[src/rtl/alarm_ringer.sv]
// Alarm ringer: compares the running time with the stored alert time once per
// second and drives a gated buzzer through IDLE / RING / SNOOZE with timeout.
module alarm_ringer #(
    parameter int RING_SECONDS   = 60,
    parameter int SNOOZE_SECONDS = 300,
    parameter int MAX_SNOOZE     = 3
) (
    input  logic       Clk,
    input  logic       RST,
    input  logic       EN,
    input  logic       Tick1Hz,
    input  logic       Mode,
    input  logic [7:0] CurHour,
    input  logic [7:0] CurMin,
    input  logic [7:0] CurSec,
    input  logic       CurAPM,
    input  logic [7:0] AlertHour,
    input  logic [7:0] AlertMin,
    input  logic       AlertAPM,
    input  logic       Stop,
    input  logic       Snooze,
    output logic       Buzz,
    output logic       Ringing,
    output logic       Snoozing,
    output logic [1:0] SnoozeCnt,
    output logic [8:0] RemainSec
);

    typedef enum logic [1:0] {IDLE, RING, SNOOZE} state_t;

    localparam logic [8:0] RING_LOAD   = 9'(RING_SECONDS);
    localparam logic [8:0] SNOOZE_LOAD = 9'(SNOOZE_SECONDS);
    localparam logic [1:0] SNOOZE_MAX  = 2'(MAX_SNOOZE);

    state_t     state, state_n;
    logic [8:0] remain, remain_n;
    logic [1:0] cnt, cnt_n;
    logic       phase, phase_n;
    logic       stop_d, snooze_d;
    logic       stop_edge, snooze_edge, match, go_idle;

    assign stop_edge   = Stop & ~stop_d;
    assign snooze_edge = Snooze & ~snooze_d;
    assign match       = (CurHour == AlertHour) && (CurMin == AlertMin) &&
                         (CurSec == 8'h00) && (!Mode || (CurAPM == AlertAPM));

    always_comb begin
        state_n  = state;
        remain_n = remain;
        cnt_n    = cnt;
        phase_n  = phase;
        go_idle  = 1'b0;
        if (!EN) begin
            go_idle = 1'b1;
        end else begin
            case (state)
                IDLE: begin
                    if (Tick1Hz && match) begin
                        state_n  = RING;
                        remain_n = RING_LOAD;
                        cnt_n    = 2'd0;
                        phase_n  = 1'b1;
                    end
                end
                RING: begin
                    if (stop_edge) begin
                        go_idle = 1'b1;
                    end else if (snooze_edge) begin
                        // Out of snoozes: the snooze button acts as stop.
                        if (cnt < SNOOZE_MAX) begin
                            state_n  = SNOOZE;
                            remain_n = SNOOZE_LOAD;
                            cnt_n    = cnt + 2'd1;
                        end else begin
                            go_idle = 1'b1;
                        end
                    end else if (Tick1Hz) begin
                        if (remain == 9'd1) begin
                            go_idle = 1'b1;
                        end else begin
                            remain_n = remain - 9'd1;
                            phase_n  = ~phase;
                        end
                    end
                end
                SNOOZE: begin
                    if (stop_edge) begin
                        go_idle = 1'b1;
                    end else if (Tick1Hz) begin
                        if (remain == 9'd1) begin
                            state_n  = RING;
                            remain_n = RING_LOAD;
                            phase_n  = 1'b1;
                        end else begin
                            remain_n = remain - 9'd1;
                        end
                    end
                end
                default: go_idle = 1'b1;
            endcase
        end
        if (go_idle) begin
            state_n  = IDLE;
            remain_n = 9'd0;
            cnt_n    = 2'd0;
            phase_n  = 1'b0;
        end
    end

    // Outputs are registered from the next-state values so they change together.
    always_ff @(posedge Clk) begin
        if (RST) begin
            state    <= IDLE;
            remain   <= 9'd0;
            cnt      <= 2'd0;
            phase    <= 1'b0;
            stop_d   <= 1'b1;
            snooze_d <= 1'b1;
            Buzz     <= 1'b0;
            Ringing  <= 1'b0;
            Snoozing <= 1'b0;
        end else begin
            state    <= state_n;
            remain   <= remain_n;
            cnt      <= cnt_n;
            phase    <= phase_n;
            stop_d   <= Stop;
            snooze_d <= Snooze;
            Buzz     <= (state_n == RING) && phase_n;
            Ringing  <= (state_n == RING);
            Snoozing <= (state_n == SNOOZE);
        end
    end

    assign SnoozeCnt = cnt;
    assign RemainSec = remain;

endmodule

[config.mk]
export PLATFORM = ihp-sg13g2
export DESIGN_NAME = alarm_ringer
export DESIGN_NICKNAME = d
export VERILOG_FILES = /design/src/rtl/alarm_ringer.sv
export SDC_FILE = /design/constraint.sdc
export NUM_CORES = 1
export LEC_CHECK = 0
export ABC_AREA = 1
export BUFFER_PORTS_ARGS = -buffer_cell sg13g2_buf_4
export CORE_AREA = 20 20 93 96
export CTS_CLUSTER_DIAMETER = 120
export DETAILED_ROUTE_END_ITERATION = 6
export DIE_AREA = 0 0 113 116
export PLACE_DENSITY = 0.8
export SETUP_SLACK_MARGIN = 0.2
export SLEW_MARGIN = 40
export SYNTH_ARGS = -nofsm -noshare
export SYNTH_HDL_FRONTEND = slang
export SYNTH_SLANG_ARGS = --single-unit
[constraint.sdc]
create_clock -name Clk -period 1.4 [get_ports Clk]
set_input_delay 0.07 -clock Clk [delete_from_list [all_inputs] [get_ports Clk]]
set_output_delay 0.07 -clock Clk [all_outputs]
set_load 0.01 [all_outputs]
### Word level (Yosys, flattened, before mapping)

Index checks and enable logic that the tools add are counted.
Widths: inputs -> output; s select.

* register bits: 19
* input bits: 49
* output and inout port bits: 14
* logic and storage cells: 92

* add/sub/neg operators: 2
* order comparisons: 1
* equal/unequal tests: 17
* mux-type cells: 44
* bitwise logic cells: 5
* reduce and logical (&&, ||, !) cells: 14

Operator list (count)
* $mux 9: 9
* $pmux 9 s3: 1
* $mux 2: 13
* $mux 1: 17
* $eq 8x8->1: 2
* $ne 2x2->1 const B: 6
* $eq 9x1->1 const B: 1
* $ne 3x3->1 const B: 3
* $reduce_and 9->1: 1
* $sub 9x1->9 const B: 1
* $logic_not 8->1: 1
* $pmux 1 s3: 2
* $pmux 2 s3: 1
* $reduce_and 6->1: 1
* $logic_and 1x1->1: 5
* $eq 2x1->1 const B: 2
* $eq 2x2->1 const B: 2
* $pmux 2 s2: 1
* $not 1->1: 3
* $reduce_bool 3->1: 1
* $add 2x1->2 const B: 1
* $and 1x1->1: 2
* $logic_not 2->1: 1
* $lt 2x2->1 const B: 1
* 5 further kinds: 5

### Depth between registers and ports, before layout

Gate-level depths: netlist (run 1).

* depth in word-level cells: 11
* gate-level depth with buffers: 13
* depth with buffers taken out: 13

### Least setup slack after synthesis (run 1)

No wires, ideal clock.

* kind: register to register
* from: reg remain[1] (netlist: RemainSec[1])
* to: reg remain[8] (netlist: RemainSec[8])
* library setup time: 0.126 ns
* arrival time: 0.921 ns
* data required time: 1.274 ns
* setup slack: 0.353 ns
* cell stages (with the launch flop): 9
* path buffers: 0
* period minus slack after synthesis: 1.047 ns
* cells stage by stage: dfrbpq_1 nor2_2 nand3_1 nor3_2 nand2b_2 xor2_1 a21oi_2 nor2_1 nor3_2

* word-level cells in the longest chain between the ends: 8
* elaborated cells between the ends (all ways): 19
* classes of those cells: 1 x add/sub; 2 x eq/ne; 14 x mux; 2 x reduce/logical

Ends and longest elaborated chain
* start: declaration: RTL line 36 `logic [8:0] remain, remain_n;`
* start signal: assignment: RTL line 124 `remain <= remain_n;`
* branches (longest 8 deep; another with $sub 9x1->9)

Several ways; the timed one is not identified. The select of a mux whose other input is x is not followed.
A chain may end at the register's enable or synchronous reset.

### Worst setup path in the final report (run 1)

* from: reg remain[2] (netlist: RemainSec[2])
* to: reg remain[8] (netlist: RemainSec[8])

The elaborated chain is that of the path after synthesis.

==> flow_summary.ini, run 1 <==
[global_routing]
overflow = 0
grt_max_degree = 9
grt_first_pass_wirelength_mm = 9.40
grt_pass1_vias = 1502
antenna_found_initial = 0
grt_usage = 0.0645

[yosys]
synth_warnings = 1
synthTopCellsByArea = dfrbpq_1, nand2_1, nor2_1
syn_avg_cell_area_um2 = 12.4
syn-instance-count = 203
synth_top_area_frac = 0.330
ys_ff_latch = 17
synth_seq_area_share = 0.330
ys_types = 27
yosys.area.top_type = dfrbpq_1
synth_area_um2 = 2520

[sta]
period_minus_slack_ns = 1.13
hold_viol = 0
max_freq_mhz = 883
drv_fanout = 0
drv_slew = 0
finalSetupViolCount = 0
rsz0062_at_grt = false
fin_tns_setup_ns = 0
worst_pin_slew_ns = 0.173
post-route-period-util = 0.808
max_slew_margin = 0.931
clock_skew_ns = 0.00144

[detailed_routing]
drt_iter0_markers = 55
num_vias = 1530
wirelength_mm = 6.00
ant_nets = 0
metal2_length_mm = 3.40
wl_metal3_mm = 2.43
wl_per_cell_um = 19.4
drt-pass1-iter-count = 4
route.metal4.wl_um = 175
drc = 0
vias_per_cell = 4.94
routed.top_layer = Metal4

[clocking]
cts_hold_buffers = 0
clock_sinks = 17
root_buffer = buf_4
cts_tree = done
htreeDepth = 2
cts_buffers = 5
clockBufferDepth = 2
clkSlewWorstSetupHoldPaths_ns = 0.04
clkLatencyLatePin_ns = 0.18

[critical_path]
path_buf_inv = 3
cp_top_family = simple AND/OR/NAND/NOR gates
cp_max_fo = 4
crit_end = RemainSec[8]
r2r_setup_slack_ns = 0.27
worst_r2r_path_depth = 10
cp-startpoint = RemainSec[2]
startpoint_type = register
crit_top_cell = nor3_2
cp.depth = 10
r2r_end = RemainSec[8]
cp-end-kind = register
worstReg2RegStart = RemainSec[2]
crit_type = register to register
worstPathArrival_ns = 1.19
critical-path-slowest-cell = dfrbpq_2
cp.required_ns = 1.46
cp_slowest_stage_delay_ns = 0.20
path_cells = inv_4, buf_1, nand3_1, buf_4, nor3_2, nand2b_2, xor2_1, a21oi_2, nor2_1, nor3_2

[placed_design]
gp_congestion = 0.479
place_area_um2 = 3530
place_hpwl_mm = 5.01
port_buffers = 62
dpl.cell_count = 282

[floorplanning]
dieArea_um2 = 13100
core_um2 = 5210
dieWidth_um = 113
initial_core_util = 0.484
well_tap_count = 0
die_y_um = 116
pin_count = 63
std_cell_rows = 19

[finish]
antenna_cells = 0
area_delta_synth_final_pct = 52.4
fin_util = 0.739
drive_gt1_frac = 0.381
layout.nets = 358
fillCellCount = 264
fin_cells = 310
fin_area_um2 = 3840

[power_and_ir_drop]
finalPower_w = 0.00114
leakagePower_nw = 111
vdd_drop_max_mv = 3.93
powerDensity_nw_per_um2 = 297

[hold_path]
hold_class = input port to register

[flow_run]
cap_violations = 0

[status]
status = completed
-- per-layer routing --
| layer | GRT usage | vias up |
|---|---|---|
| Metal2 | 0.169 | 646 |
| Metal3 | 0.0968 | 28 |
| Metal5 | 0 | - |
| Metal4 | 0 | 0 |
| Metal1 | - | 856 |
-- sequential cells by signal (all words and copies together), names as in the netlist --
register and count:
Buzz 1, RemainSec 9, SnoozeCnt 2, Snoozing 1, phase 1, snooze_d 1
state 1, stop_d 1
-- cell type report --
cell class / count / area [um2] / area share
repair buffers: 84 / 1090 / 0.283
clock inverters: 3 / 16.3 / 0.00425
tie cells: 17 / 123 / 0.0321
multi-input cells: 160 / 1540 / 0.401
inverters: 24 / 156 / 0.0406
clock buffers: 5 / 72.6 / 0.0189
flip-flops and latches: 17 / 849 / 0.221
-- cell families (layout without fill, tap and decap cells) --
| family | Yosys count | count (layout) | share of synthesized area |
|---|---|---|---|
| buffers and inverters | 25 | 116 | 0.0683 |
| AO/OA/AOI/OAI | 32 | 32 | 0.119 |
| flip-flops | 17 | 17 | 0.330 |
| XOR/XNOR | 16 | 16 | 0.0921 |
| other | 1 | 17 | 0.00288 |
| AND/OR/NAND/NOR | 112 | 112 | 0.387 |
-- layout by cell type, fill, tap and decap left out, types with 7 or more instances in the layout --
cell type,instances
inv_2,8
buf_1,18
nand2_1,32
o21ai_1,14
dfrbpq_1,8
xor2_1,7
nor2_1,28
buf_4,68
xnor2_1,9
a21oi_1,15
dfrbpq_2,9
nor2_2,12
tiehi,17
inv_1,17
-- through the flow --
step	setup slack, ns	hold slack (ns)
3_3_place_gp	0.179	0.237
4_1_cts	0.209	0.0390
5_1_grt	0.179	0.0352
6_report	0.268	0.0464
2_1_floorplan	0.353	0.166
3_5_place_dp	0.162	0.240
-- worst min-delay path by stage --
stage	slack, ns	cells after the start	startpoint	endpoint
4_1_cts	0.04	3	Stop	stop_d
6_report	0.05	3	Stop	stop_d
5_1_grt	0.04	3	Stop	stop_d
3_3_place_gp	0.24	3	Stop	stop_d
2_1_floorplan	0.17	2	Stop	stop_d
3_5_place_dp	0.24	3	Stop	stop_d
-- synth_stat cells --
cell type,number
nand3b_1,2
o21ai_1,14
nand2b_1,4
nor2b_1,6
nand2_1,35
and3_1,1
xnor2_1,9
tiehi,1
nand2b_2,1
a21oi_2,2
nor3_1,5
nor2_1,30
buf_8,1
nor2_2,10
inv_2,7
dfrbpq_1,17
inv_4,1
a21oi_1,16
nand2_2,3
nand4_1,2
nand3_1,6
nor4_1,1
and2_1,1
inv_1,16
xor2_1,7
nor2b_2,1
nor3_2,4
-- report_power, final --
group          internal [W]  switching (W)
clock              0.000137       0.000113
combinational      0.000125      0.0000924
sequential         0.000667     0.00000691
total              0.000929       0.000213
-- tightest hold or removal path: stages --
cell,delay [ns]
buf_4,0.06
inv_2,0.03
nand2_1,0.04
-- repair_timing --
| action | 4_1_cts | 5_1_grt |
|---|---|---|
| cloned | 0 | 0 |
| setup endpoints to repair | 9 | 14 |
| setup buffers | 3 | 17 |
| pin swaps | 2 | 9 |
| resized for setup | 1 | 21 |
Power figures use the tool's default switching activity.
==> inputs of run 2 (changes only) <==
--- a/config.mk
+++ b/config.mk
@@ -5,13 +5,13 @@
 export SDC_FILE = /design/constraint.sdc
 export NUM_CORES = 1
 export LEC_CHECK = 0
-export ABC_AREA = 1
+export ABC_AREA = 0
 export BUFFER_PORTS_ARGS = -buffer_cell sg13g2_buf_4
-export CORE_AREA = 20 20 93 96
+export CORE_AREA = 20 20 92 95
 export CTS_CLUSTER_DIAMETER = 120
 export DETAILED_ROUTE_END_ITERATION = 6
-export DIE_AREA = 0 0 113 116
-export PLACE_DENSITY = 0.8
+export DIE_AREA = 0 0 112 115
+export PLACE_DENSITY = 0.81
 export SETUP_SLACK_MARGIN = 0.2
 export SLEW_MARGIN = 40
 export SYNTH_ARGS = -nofsm -noshare
==> constraint.sdc (replaced) <==
create_clock -name Clk -period 1.1 [get_ports Clk]
set_input_delay 0.055 -clock Clk [delete_from_list [all_inputs] [get_ports Clk]]
set_output_delay 0.055 -clock Clk [all_outputs]
set_load 0.01 [all_outputs]
==> flow_summary.ini, run 2 <==
[finish]
fin_cells = 324
area_delta_synth_final_pct = 73.4
drive_gt1_frac = 0.395
fin_util = 0.829
layout.nets = 372
antenna_cells = 0
layout_common_cells = buf_4, buf_1, tiehi, xnor2_1, buf_2
largest_reg_flops = 9
fin_area_um2 = 4260
layout_commonest_cell = buf_4

[clocking]
clkLatencyLatePin_ns = 0.19
cts_buffers = 5
clkSlewWorstSetupHoldPaths_ns = 0.04
htreeDepth = 2
cts_hold_buffers = 0
root_buffer = buf_4
cts_tree = done
clockBufferDepth = 2
clock_sinks = 17

[detailed_routing]
drc = 0
wl_per_cell_um = 24.1
num_vias = 1783
drt_iter0_markers = 159
vias_per_cell = 5.50
drt-pass1-iter-count = 4
wirelength_mm = 7.82
ant_nets = 0

[sta]
period_minus_slack_ns = 1.31
rsz0062_at_grt = true
finalWorstSetupSlack_ns = -0.206
drv_fanout = 0
drv_slew = 0
worst_pin_slew_ns = 0.165
post-route-period-util = 1.19
holdWs_ns = 0.0520
max_slew_margin = 0.934
finalSetupViolCount = 15
clock_skew_ns = 0.00378
hold_viol = 0
max_freq_mhz = 765

[yosys]
ys_types = 32
synth_area_um2 = 2460
yosys.area.top_type = dfrbpq_1
synth_seq_area_share = 0.339
synthTopCellsByArea = dfrbpq_1, xnor2_1, a21oi_1
ys.flop_type = dfrbpq_1
synthTopCellsByCount = dfrbpq_1, nor2_1, a21oi_1
synth_top_area_frac = 0.339
ys_ff_latch = 17
synth_warnings = 1
syn-instance-count = 174
syn_avg_cell_area_um2 = 14.1

[floorplanning]
dieWidth_um = 112
dieArea_um2 = 12900
initial_core_util = 0.478
well_tap_count = 0
pin_count = 63
die_y_um = 115
std_cell_rows = 19
core_um2 = 5140

[global_routing]
grt_max_degree = 8
grt_usage = 0.0832
antenna_found_initial = 0
overflow = 0
grt_pass1_vias = 1735
grt_first_pass_wirelength_mm = 11.3

[status]
status = complete, but fails checks
violations = negative setup slack

[placed_design]
place_hpwl_mm = 5.77
gp_congestion = 0.640
port_buffers = 62
place_area_um2 = 3800
dpl.cell_count = 299
dp_slack_ns = -0.160

[critical_path]
worstReg2RegStart = snooze_d
cp-end-kind = register
worst_r2r_path_depth = 11
startpoint_type = register
crit_type = register to register
cp.required_ns = 1.17
cp_max_fo = 2
worstPathArrival_ns = 1.38
r2r_setup_slack_ns = -0.21
r2r_end = RemainSec[4]

[hold_path]
hold-path-cell-count = 2
min_to = stop_d
min_from = RST
hold_class = input port to register

[power_and_ir_drop]
leakagePower_nw = 92.6
powerDensity_nw_per_um2 = 356
vdd_drop_max_mv = 2.53

[flow_run]
cap_violations = 0
run 2: cells by family after synthesis:
logic type | count (synthesis) | share of synthesized area
other | 1 | 0.00295
xor gates and xnor gates | 18 | 0.106
AOI/OAI and AO/OA | 35 | 0.143
DFF | 17 | 0.339
and+or+nand+nor | 87 | 0.351
buffers and inverters | 16 | 0.0583
run 2: layout make-up:
class | instances | area, um2
clock inverter | 3 | 16.3
multi-input combinational | 140 | 1610
fill | 203 | 876
inverter | 9 | 49.0
sequential | 17 | 846
timing repair buffer | 133 | 1540
tie | 17 | 123
clock buffer | 5 | 72.6
run 2: stage by stage:
stage / total power [W] / TNS (ns)
after floorplan: 0.000984 / -0.0865
final: 0.00152 / -2.51
after detailed placement: 0.00113 / -1.43
after CTS: 0.00149 / -1.13
after global placement: 0.00112 / -0.988
after global routing: 0.00157 / -3.52
run 2: worst max-delay path by stage:
stage | startpoint | end | slack [ns] | cells past startpoint
2_1_floorplan | RemainSec[5] | RemainSec[6] | -0.02 | 9
3_3_place_gp | CurSec[4] | RemainSec[7] | -0.12 | 9
3_5_place_dp | CurSec[4] | RemainSec[7] | -0.16 | 9
4_1_cts | snooze_d | RemainSec[6] | -0.14 | 9
5_1_grt | snooze_d | Buzz | -0.30 | 10
6_report | snooze_d | RemainSec[4] | -0.21 | 11
run 2: layer usage:
layer | part of all wire | wire (um) | vias to the layer above | global-route usage
Metal3 | 0.44 | 3460 | 103 | 0.128
Metal5 | 0.0020 | 16 | - | 0
Metal4 | 0.069 | 541 | 2 | 0.00433
Metal2 | 0.49 | 3800 | 775 | 0.214
Metal1 | - | - | 903 | -
run 2: what timing repair did:
item                       in CTS  in global routing
gates resized for setup        20                 21
setup endpoints to repair      15                 15
setup buffers                  13                  4
pin swaps                      12                 14
run 2: critical path, cell delays in order, from the launching register on:
cell      delay [ns]
dfrbpq_1        0.19
nand2b_2        0.09
o21ai_1         0.09
buf_1           0.09
buf_2           0.08
buf_1           0.07
buf_1           0.07
buf_1           0.07
a221oi_1        0.14
nand3b_1        0.12
a22oi_1         0.12
nor2_2          0.05
run 2: where the power goes:
group | switching [W] | internal (W) | total [W]
sequential | 0.00000587 | 0.000845 | 0.000851
combinational | 0.000134 | 0.000194 | 0.000328
clock | 0.000161 | 0.000175 | 0.000336
total | 0.000301 | 0.00121 | 0.00152
